**config.mk**
```make
export PLATFORM = ihp-sg13g2
export DESIGN_NAME = change_logger
export DESIGN_NICKNAME = d
export VERILOG_FILES = /design/src/rtl/change_logger_pkg.sv /design/src/rtl/sync_fifo.sv /design/src/rtl/change_logger.sv
export SDC_FILE = /design/constraint.sdc
export NUM_CORES = 1
export LEC_CHECK = 0
export BUFFER_PORTS_ARGS = -buffer_cell sg13g2_buf_4
export CAP_MARGIN = 5
export CORE_MARGIN = 24
export CORE_UTILIZATION = 50
export DETAILED_ROUTE_END_ITERATION = 12
export PLACE_DENSITY = 0.8
export SYNTH_ARGS = -nofsm -noshare
export SYNTH_HDL_FRONTEND = slang
export SYNTH_SLANG_ARGS = --single-unit
```
**constraint.sdc**
```tcl
create_clock -name clk -period 1.3 [get_ports clk]
set_clock_uncertainty 0.15 [all_clocks]
set_input_delay 0.195 -clock clk [delete_from_list [all_inputs] [get_ports clk]]
set_output_delay 0.195 -clock clk [all_outputs]
set_load 0.01 [all_outputs]
```
**src/rtl/change_logger_pkg.sv**
```systemverilog
// Shared parameters and entry layout for the change_logger capture block.
// An entry is {timestamp, value}, with the value in the low bits.
package change_logger_pkg;

  localparam int unsigned DEF_DATA_W = 4;
  localparam int unsigned DEF_TS_W   = 16;
  localparam int unsigned DEF_DEPTH  = 8;

  localparam int unsigned ENTRY_W    = DEF_TS_W + DEF_DATA_W;
  localparam int unsigned VALUE_LSB  = 0;

  // Timestamp field sits directly above the value field.
  function automatic int unsigned ts_lsb(input int unsigned data_w);
    return data_w;
  endfunction

  function automatic int unsigned entry_w(input int unsigned data_w, input int unsigned ts_w);
    return data_w + ts_w;
  endfunction

endpackage

```
**src/rtl/sync_fifo.sv**
```systemverilog
// First-word-fall-through synchronous FIFO; head data is read straight from
// the storage registers, so nothing on the pop side reaches valid combinationally.
module sync_fifo
  import change_logger_pkg::*;
#(
  parameter int unsigned WIDTH = ENTRY_W,
  parameter int unsigned DEPTH = DEF_DEPTH
) (
  input  logic                       clk,
  input  logic                       rst,
  input  logic                       push,
  input  logic [WIDTH-1:0]           push_data,
  input  logic                       pop,
  output logic [WIDTH-1:0]           pop_data,
  output logic                       valid,
  output logic                       full,
  output logic [$clog2(DEPTH):0]     count
);

  localparam int unsigned AW = $clog2(DEPTH);
  localparam int unsigned CW = AW + 1;

  logic [WIDTH-1:0] mem_q [DEPTH];
  logic [WIDTH-1:0] mem_d [DEPTH];
  logic [AW-1:0]    rd_ptr_q, rd_ptr_d;
  logic [AW-1:0]    wr_ptr_q, wr_ptr_d;
  logic [CW-1:0]    count_q, count_d;
  logic             valid_q, valid_d;
  logic             full_q, full_d;
  logic             pop_ok_c;
  logic             push_ok_c;

  // A push into a full FIFO is still accepted when the head leaves on the same edge.
  always_comb begin
    mem_d     = mem_q;
    rd_ptr_d  = rd_ptr_q;
    wr_ptr_d  = wr_ptr_q;
    pop_ok_c  = pop & valid_q;
    push_ok_c = push & (~full_q | pop_ok_c);
    if (push_ok_c) begin
      mem_d[wr_ptr_q] = push_data;
      wr_ptr_d        = wr_ptr_q + AW'(1);
    end
    if (pop_ok_c) begin
      rd_ptr_d = rd_ptr_q + AW'(1);
    end
    count_d = count_q + CW'(push_ok_c) - CW'(pop_ok_c);
    valid_d = (count_d != '0);
    full_d  = (count_d == CW'(DEPTH));
  end

  always_ff @(posedge clk) begin
    if (rst) begin
      for (int i = 0; i < int'(DEPTH); i++) begin
        mem_q[i] <= '0;
      end
      rd_ptr_q <= '0;
      wr_ptr_q <= '0;
      count_q  <= '0;
      valid_q  <= 1'b0;
      full_q   <= 1'b0;
    end else begin
      mem_q    <= mem_d;
      rd_ptr_q <= rd_ptr_d;
      wr_ptr_q <= wr_ptr_d;
      count_q  <= count_d;
      valid_q  <= valid_d;
      full_q   <= full_d;
    end
  end

  assign pop_data = mem_q[rd_ptr_q];
  assign valid    = valid_q;
  assign full     = full_q;
  assign count    = count_q;

endmodule

```
**src/rtl/change_logger.sv**
```systemverilog
// Hardware $monitor: logs every change of sample_in as a {timestamp, value}
// entry into a FIFO drained over valid/ready, with a sticky drop flag.
module change_logger
  import change_logger_pkg::*;
#(
  parameter int unsigned DATA_W = DEF_DATA_W,
  parameter int unsigned TS_W   = DEF_TS_W,
  parameter int unsigned DEPTH  = DEF_DEPTH
) (
  input  logic                     clk,
  input  logic                     rst,
  input  logic                     enable,
  input  logic [DATA_W-1:0]        sample_in,
  output logic                     out_valid,
  input  logic                     out_ready,
  output logic [DATA_W-1:0]        out_value,
  output logic [TS_W-1:0]          out_time,
  output logic [$clog2(DEPTH):0]   count,
  output logic                     overflow,
  input  logic                     clear_ovf
);

  localparam int unsigned EW     = entry_w(DATA_W, TS_W);
  localparam int unsigned TS_LSB = ts_lsb(DATA_W);

  logic [TS_W-1:0]   time_q, time_d;
  logic [DATA_W-1:0] prev_q, prev_d;
  logic              armed_q, armed_d;
  logic              ovf_q, ovf_d;
  logic              log_c;
  logic              pop_c;
  logic              drop_c;
  logic              fifo_full;
  logic [EW-1:0]     head;

  // Change detector, free-running timestamp and sticky overflow.
  always_comb begin
    time_d  = time_q;
    prev_d  = prev_q;
    armed_d = 1'b0;
    ovf_d   = ovf_q;
    pop_c   = out_valid & out_ready;
    log_c   = enable & (~armed_q | (sample_in != prev_q));
    drop_c  = log_c & fifo_full & ~pop_c;
    if (enable) begin
      time_d  = time_q + TS_W'(1);
      armed_d = 1'b1;
    end
    // A dropped entry still becomes the new baseline.
    if (log_c) begin
      prev_d = sample_in;
    end
    if (drop_c) begin
      ovf_d = 1'b1;
    end else if (clear_ovf) begin
      ovf_d = 1'b0;
    end
  end

  always_ff @(posedge clk) begin
    if (rst) begin
      time_q  <= '0;
      prev_q  <= '0;
      armed_q <= 1'b0;
      ovf_q   <= 1'b0;
    end else begin
      time_q  <= time_d;
      prev_q  <= prev_d;
      armed_q <= armed_d;
      ovf_q   <= ovf_d;
    end
  end

  sync_fifo #(
    .WIDTH (EW),
    .DEPTH (DEPTH)
  ) u_fifo (
    .clk       (clk),
    .rst       (rst),
    .push      (log_c),
    .push_data ({time_q, sample_in}),
    .pop       (pop_c),
    .pop_data  (head),
    .valid     (out_valid),
    .full      (fifo_full),
    .count     (count)
  );

  assign out_value = head[VALUE_LSB +: DATA_W];
  assign out_time  = head[TS_LSB +: TS_W];
  assign overflow  = ovf_q;

endmodule

```
Yosys cells after proc, flatten, opt, wreduce, memory -nomap -nowiden
Index checks and enable logic that the tools add are counted.

operators by class
  equality and inequality tests = 2
  reduce and logical (&&, ||, !) cells = 3
  divide/modulo/power cells = 0
  multipliers = 0
  shift-type cells = 0
  $add $sub $neg = 5
  bitwise gates (word level) = 13
  muxes and demuxes = 9
  magnitude comparators = 3

operators with widths
  cell                   count
  $bwmux 160             1
  $bmux 20 s3            1
  $demux 20 s3           1
  $mux 20                3
  $add 16x1->16 const B  1
  $ge 4x4->1 const B     2
  $not 3->4              2
  $add 3x1->3 const B    2
  $and 1x1->1            6
  $add 4x1->4            1
  $eq 4x4->1 const B     1
  $lt 4x1->1 const B     1
  $ne 4x4->1             1
  $reduce_bool 4->1      1
  $sub 4x1->4            1
  $mux 1                 3
  $not 1->1              3
  $or 1x1->1             2
  $reduce_bool 2->1      1
  $logic_and 1x1->1      1

word-level totals
  flip-flop bits (word level) = 194
  memory bits (read-only) = 0
  bits in latches = 0
  output and inout port bits = 26
  word-level logic and storage cells = 52
  memories = 0
  RAM bits = 0

Depth between registers and ports, before layout
Gate-level depths: netlist of the first run.

  depth in word-level cells = 7
  depth in mapped cells = 10
  depth with buffers taken out = 6

Modules after synthesis
Synthesis of the first run repeated with hierarchy kept, for this count alone.

second synthesis, totals
  cells, all modules = 988
  area, all modules = 18681.0 um^2

by module, submodules not included
  module         area an instance (um^2)  times used  cells an instance
  sync_fifo      16699.7                  1           876
  change_logger  1981.3                   1           112

Least setup slack after synthesis of the first run
OpenSTA, ideal clock, no wires.

  kind = input to register
  start point = input sample_in[0]
  end point = register u_fifo.mem_q[68] in the netlist's numbering
  path slack = -123 ps
  cell stages on the path = 10
  setup time = 132 ps
  data required time = 1018 ps
  buffers on the path = 4
  data arrival time = 1141 ps
  cells stage by stage = buf_16 > xor2_1 > nand2b_2 > o21ai_1 > buf_8 > or4_1 > buf_8 > buf_16 > nand2_2 > a21oi_2

on the way
  word-level cells in the longest chain between the ends = 4

ends and longest elaborated chain
  item                  line                 RTL
  from (decl)           change_logger.sv:13  input logic [DATA_W-1:0] sample_in,
  $ne 4x4->1            change_logger.sv:43  log_c = enable & (~armed_q | (sample_in != prev_q));
  $or 1x1->1            change_logger.sv:43
  $and 1x1->1           change_logger.sv:43
  $and 1x1->1           sync_fifo.sv:39      push_ok_c = push & (~full_q | pop_ok_c);
  to (signal assigned)  sync_fifo.sv:63      mem_q <= mem_d;
  to (decl)             sync_fifo.sv:23      logic [WIDTH-1:0] mem_q [DEPTH];

Every way passes these cells.
A chain may end at the register's enable or synchronous reset.

Final worst setup path of the first run
  start point = register prev_q[1]
  end point = register u_fifo.mem_q[112] in the netlist's numbering

on the way
  word-level cells in the longest chain between the ends = 4

ends and longest elaborated chain
  item                    line                 RTL
  from (decl)             change_logger.sv:27  logic [DATA_W-1:0] prev_q, prev_d;
  from (signal assigned)  change_logger.sv:68  prev_q <= prev_d;
  $ne 4x4->1              change_logger.sv:43
  $or 1x1->1              change_logger.sv:43
  $and 1x1->1             change_logger.sv:43
  $and 1x1->1             sync_fifo.sv:39

Every way passes these cells.

==> results of run 1 <==
==> cell type report <==
class                           instances  area (um2)
Clock buffer                           49        1500
Clock inverter                          2        10.9
Fill cell                            1434       11300
Inverter                                4        23.6
Multi-Input combinational cell        696        9110
Sequential cell                       194        9510
Tie cell                              194        1410
Timing Repair Buffer                  335        4780
==> state kept, by name, summed over array words and instances, names as in the netlist <==
signal,cells
prev_q,4
time_q,16
u_fifo.count,4
u_fifo.mem_q,160
armed_q,1
overflow,1
u_fifo.valid,1
u_fifo.rd_ptr_q,3
u_fifo.full,1
u_fifo.wr_ptr_q,3
==> metrics by stage <==
stage,util,worst slack (ns),cells,total power (W)
6_report,0.700,-0.427,1474,0.0154
3_5_place_dp,0.581,-0.452,1335,0.00941
5_1_grt,0.700,-0.546,1474,0.0157
2_1_floorplan,-,-0.0819,1192,0.00909
3_3_place_gp,0.581,-0.412,1335,0.00939
4_1_cts,0.660,-0.329,1440,0.0150
==> repair_timing <==
| item | 4_1_cts | 5_1_grt |
|---|---|---|
| setup buffers | 51 | 48 |
| pin swaps | 90 | 112 |
| hold endpoints to repair | 18 | 0 |
| resized for setup | 162 | 225 |
| hold buffers | 7 | 0 |
| endpoints found under the setup margin | 197 | 198 |
==> report_power, final <==
group / internal (W) / switching (W)
logic: 0.000788 / 0.000692
registers: 0.00818 / 0.0000423
clock network: 0.00366 / 0.00200
==> placed cells by master, fill, tap and decap left out, drive strengths merged, types with 3 or more instances in the layout <==
master,n
buf,377
nand2,336
tiehi,194
dfrbpq,194
a21oi,172
mux4,40
nor2,35
mux2,20
xor2,15
nand3,14
xnor2,13
nand2b,9
nor4,8
dlygate4sd3,7
inv,6
o21ai,5
nor3,5
nand4,4
nor2b,4
or4,4
a21o,3
==> metal layers <==
| layer | share of wire | wire length (um) | track usage | up-vias |
|---|---|---|---|---|
| Metal5 | 0.0030 | 153 | 0 | - |
| Metal3 | 0.37 | 19200 | 0.139 | 639 |
| Metal1 | - | - | - | 4309 |
| Metal4 | 0.10 | 5270 | 0.00849 | 14 |
| Metal2 | 0.52 | 26500 | 0.258 | 4565 |
==> cell families after synthesis <==
family,share of synthesized area
flops,0.498
buf+inv,0.0775
compound gates,0.110
simple gates,0.195
other cells,0.000380
xor+xnor,0.0213
mux,0.0989
==> final timing paths <==
check                                        end  slack (ns)  cells after the start
setup / recovery  u_fifo.mem_q[112]$_SDFFE_PP0P_       -0.43                     11
hold / removal                armed_q$_SDFF_PP0_        0.07                      4
setup reg to reg  u_fifo.mem_q[112]$_SDFFE_PP0P_       -0.43                     11
hold reg to reg     u_fifo.mem_q[7]$_SDFFE_PP0P_        0.14                      2
==> critical path: cells and delay by family, from the launching register on <==
family | cells | cell delay, ns
XOR/XNOR | 1 | 0.13
flip-flops | 1 | 0.19
buffers and inverters | 5 | 0.60
AO/OA/AOI/OAI | 2 | 0.22
AND/OR/NAND/NOR | 3 | 0.29
==> results.ini, run 1 <==
[outcome]
status=finished with violations
violations=max-fanout violations, negative setup slack

[synth]
yosysMostFrequentCell=nand2_1
ys_ff_latch=194
yosysSeqAreaShare=0.498
yosys-top-cells-count=nand2_1, dfrbpq_1, nand2_2
avgSynthCellArea_um2=19.1
synth_top_area_share=0.498
ys_types=37
synth_area_leaders=dfrbpq_1, nand2_1, mux4_1
yosysTopAreaCell=dfrbpq_1
synthCells=999
synth_area_um2=19100
synth_ff_type=dfrbpq_1
yosys_warnings=1

[floorplan]
core.rowCount=51
fp.coreArea_um2=37700
nWellTaps=0
dieArea_um2=59200
fp.dieH_um=243
io_pins=35
floorplan.initialDensity=0.507
fp.dieW_um=243

[clock_network]
root_buffer=buf_8
cts_num_sinks=194
cts_tree=built
cts_buffer_depth=3
insertion_delay_ns=0.38
clkTransAtPathRegs_ns=0.03
cts_max_level=5
cts_made_buffers=49

[run]
max_cap_violations=0

[global_routing]
grt_pass1_wl_um=66000
antenna_found_initial=0
grt_overflow=0
grt_max_degree=17
grt_pass1_vias=8859
grt_use_total=0.0978

[sta]
rsz0062_at_grt=true
fin_ws_ns=-0.427
finalHoldViolations=0
fanout_violations=1
relSlewSlack=0.875
fin_hold_ws_ns=0.0668
drv_slew=0
tightest_slew_ns=0.314
fmax_mhz=579
finalCriticalPeriod_ns=1.73
fin_crit_sh=1.33
setup_violations=200
finalSetupTns_ns=-57.75

[critical_path]
crit_path_start_kind=register
worstPathCellList=xnor2_1 -> nand3_1 -> buf_4 -> o21ai_1 -> buf_8 -> buf_2 -> nor4_2 -> buf_4 -> buf_8 -> nand2_2 -> a21oi_2
crit_fanout=6
critPathKind=reg2reg
endpoint_kind=register
critPathRequiredTime_ns=1.40
worst_ep_arrival_time_ns=1.82
worstReg2RegStart=prev_q[1]$_SDFFE_PP0P_
critPathSlowestCell=dfrbpq_2
startpoint=prev_q[1]$_SDFFE_PP0P_
cp_slowest_stage_delay_ns=0.19

[detailed_routing]
route.antenna.remaining_nets=0
drtPass1Iterations=5
drc=0
vias_per_cell=6.46
wl_per_cell_um=34.7
drt_iter0_markers=767
vias=9527
drt_wl_total_um=51100

[pwr]
irDropWorstVdd_mv=16.5
power.density_nw_per_um2=583
total_leakage_power_nw=972

[place]
placed_cell_area_um2=21900
io_buffers=34
dpl.hpwl_um=27100
gp_congestion=0.466

[finish]
antenna_cells=0
fin_nets=1483
area_delta_synth_final_pct=38.1
fin_area_um2=26400
drive_gt1_frac=0.459

[hold_path]
min_path_type=in2reg
hp-start=enable

No activity file was read; power rests on OpenSTA's default activity.
==> inputs of run 2 (changes only) <==
- GPL_TIMING_DRIVEN: not set -> 0
==> results.ini, run 2 (same netlist as run 1, synthesis figures left out) <==
[floorplan]
floorplan.initialDensity=0.507  ; unchanged
fp.dieH_um=243  ; unchanged
io_pins=35  ; unchanged
fp.dieW_um=243  ; unchanged
fp.coreArea_um2=37700  ; unchanged
core.rowCount=51  ; unchanged
nWellTaps=0  ; unchanged
dieArea_um2=59200  ; unchanged

[pwr]
power.density_nw_per_um2=575  ; was 583 nW/um2
irDropWorstVdd_mv=11.6  ; was 16.5 mV
total_leakage_power_nw=961  ; was 972 nW
fin_total_pwr_w=0.0156  ; was 0.0154 W

[critical_path]
worstPathCellList=buf_16 -> buf_1 -> xnor2_1 -> nand3_1 -> buf_1 -> buf_2 -> nor2_2 -> buf_2 -> buf_1 -> or4_1 -> buf_2 -> buf_8 -> buf_16 -> nand2_2 -> a21oi_2  ; was xnor2_1 -> nand3_1 -> buf_4 -> o21ai_1 -> buf_8 -> buf_2 -> nor4_2 -> buf_4 -> buf_8 -> nand2_2 -> a21oi_2
r2r_slack_ns=-0.48  ; was -0.43 ns
endpoint_kind=register  ; unchanged
crit_fanout=8  ; was 6
crit_family=buffers and inverters  ; unchanged
worst_ep_arrival_time_ns=1.88  ; was 1.82 ns
critPathRequiredTime_ns=1.40  ; about the same
worstReg2RegStart=prev_q[3]$_SDFFE_PP0P_  ; was prev_q[1]$_SDFFE_PP0P_
cp_slowest_stage_delay_ns=0.25  ; was 0.19 ns
critPathKind=in2reg  ; was reg2reg
cp_num_buf_inv=9  ; was 5
reg2reg_depth=13  ; was 11
r2r_end=u_fifo.mem_q[134]$_SDFFE_PP0P_  ; was u_fifo.mem_q[112]$_SDFFE_PP0P_
critPathSlowestCell=buf_1  ; was dfrbpq_2
crit_path_start_kind=input pin  ; was register

[sta]
drv_slew=0  ; unchanged
fin_crit_sh=1.37  ; was 1.33
fanout_violations=1  ; unchanged
fmax_mhz=561  ; was 579 MHz
finalHoldViolations=0  ; unchanged
fin_ws_ns=-0.484  ; was -0.427 ns
relSlewSlack=0.844  ; was 0.875
tightest_slew_ns=0.391  ; was 0.314 ns
finalSetupTns_ns=-72.34  ; was -57.75 ns
setup_violations=201  ; was 200
finalCriticalPeriod_ns=1.78  ; was 1.73 ns
rsz0062_at_grt=true  ; unchanged

[place]
io_buffers=29  ; was 34
gp_congestion=0.464  ; was 0.466
dpl.hpwl_um=32300  ; was 27100 um

[global_routing]
antenna_found_initial=0  ; unchanged
grt_max_degree=17  ; unchanged
grt_pass1_vias=9541  ; was 8859
grt_overflow=0  ; unchanged
grt_pass1_wl_um=77800  ; was 66000 um
grt_use_total=0.119  ; was 0.0978

[clock_network]
insertion_delay_ns=0.39  ; was 0.38 ns
cts_buffer_depth=3  ; unchanged
cts_made_buffers=49  ; unchanged
cts_tree=built  ; unchanged
cts_max_level=5  ; unchanged
root_buffer=buf_8  ; unchanged
clkTransAtPathRegs_ns=0.03  ; about the same
cts_num_sinks=194  ; unchanged

[outcome]
status=finished with violations  ; unchanged
violations=max-fanout violations, negative setup slack  ; unchanged

[detailed_routing]
drt_iter0_markers=1136  ; was 767
drc=0  ; unchanged
topRoutingLayerUsed=Metal5  ; unchanged
route.metal3.wl_um=22800  ; was 19200 um
wl_metal4_um=8060  ; was 5270 um
vias=10200  ; was 9527
drtPass1Iterations=5  ; unchanged
wl_per_cell_um=40.8  ; was 34.7 um
drt_wl_total_um=59200  ; was 51100 um
vias_per_cell=7.02  ; was 6.46
route.antenna.remaining_nets=0  ; unchanged
wl_metal2_um=28300  ; was 26500 um

[hold_path]
min_path_type=in2reg  ; unchanged
holdPathStages=5  ; was 4
whs_endpoint=time_q[3]$_SDFFE_PP0P_  ; was armed_q$_SDFF_PP0_
hp-start=enable  ; unchanged

[finish]
regMostFlops=u_fifo.mem_q  ; unchanged
final_common_cell=nand2_2  ; unchanged
area_delta_synth_final_pct=41.9  ; was 38.1%
layout_common_cells=nand2_2, tiehi, dfrbpq_1, a21oi_2, buf_8  ; was nand2_2, tiehi, dfrbpq_1, a21oi_2, buf_1
antenna_cells=0  ; unchanged
reg_top3=u_fifo.mem_q (160), time_q (16)  ; unchanged
fin_nets=1461  ; was 1483
drive_gt1_frac=0.487  ; was 0.459
largest_reg_flops=160  ; unchanged

[run]
max_cap_violations=0  ; unchanged

## run 2: changes by cell type in the layout (fill, tap and decap cells not counted), sizes merged
cell  before  now
buf      377  355
## run 2: layer usage
metal | up-vias | track usage
Metal2 | 4954 | 0.308
Metal3 | 935 | 0.166
Metal4 | 22 | 0.0195
Metal5 | - | 0
Metal1 | 4278 | -
## run 2: final cells by class
cell class              instances  area (um2)
repair buffers                225        3910
tie cells                     194        1410
clock inverters                 2        10.9
flip-flops and latches        194        9520
fillers                      1338       10600
inverters                       4        23.6
plain buffers                  88        1520
multi-input cells             696        9190
clock buffers                  49        1500
## run 2: what timing repair did
action,CTS,global route
endpoints found under the setup margin,205,207
hold buffers,7,0
pin swaps,102,79
cloned,0,0
resized for setup,394,159
hold endpoints to repair,11,0
setup buffers,92,33
## run 2: worst max-delay path by stage
stage / from / end / depth (start not counted)
2_1_floorplan: sample_in[0] / u_fifo.mem_q[68]$_SDFFE_PP0P_ / 9
5_1_grt: prev_q[2]$_SDFFE_PP0P_ / u_fifo.mem_q[134]$_SDFFE_PP0P_ / 13
4_1_cts: u_fifo.rd_ptr_q[0]$_SDFFE_PP0P_ / out_time[14] / 5
3_5_place_dp: sample_in[3] / u_fifo.mem_q[61]$_SDFFE_PP0P_ / 13
6_report: sample_in[3] / u_fifo.mem_q[134]$_SDFFE_PP0P_ / 15
3_3_place_gp: out_ready / u_fifo.mem_q[94]$_SDFFE_PP0P_ / 10
## run 2: power breakdown
part           switching [W]  internal [W]  total [W]
clock network        0.00201       0.00366    0.00568
registers          0.0000385       0.00818    0.00822
logic               0.000774      0.000915    0.00169
total                0.00282        0.0128     0.0156
## run 2: worst reg2reg max path: stages, from the launching register on
cell and delay (ns):
dfrbpq_2 0.19, xnor2_1 0.11, nand3_1 0.18, buf_1 0.10
buf_2 0.08, nor2_2 0.09, buf_2 0.11, buf_1 0.08
or4_1 0.13, buf_2 0.12, buf_8 0.09, buf_16 0.08
nand2_2 0.07, a21oi_2 0.08
## run 2: through the flow
| step | instance area, um2 | cells | hold slack, ns | util | worst slack [ns] |
|---|---|---|---|---|---|
| 6_report | 27100 | 1452 | 0.0813 | 0.719 | -0.484 |
| 5_1_grt | 27100 | 1452 | 0.0709 | 0.719 | -0.574 |
| 4_1_cts | 26300 | 1443 | 0.0413 | 0.698 | -0.445 |
| 3_5_place_dp | 21600 | 1309 | 0.140 | 0.574 | -1.12 |
| 3_3_place_gp | 21000 | 1221 | 0.135 | 0.557 | -0.370 |
| 2_1_floorplan | 20600 | 1192 | 0.127 | - | -0.0819 |
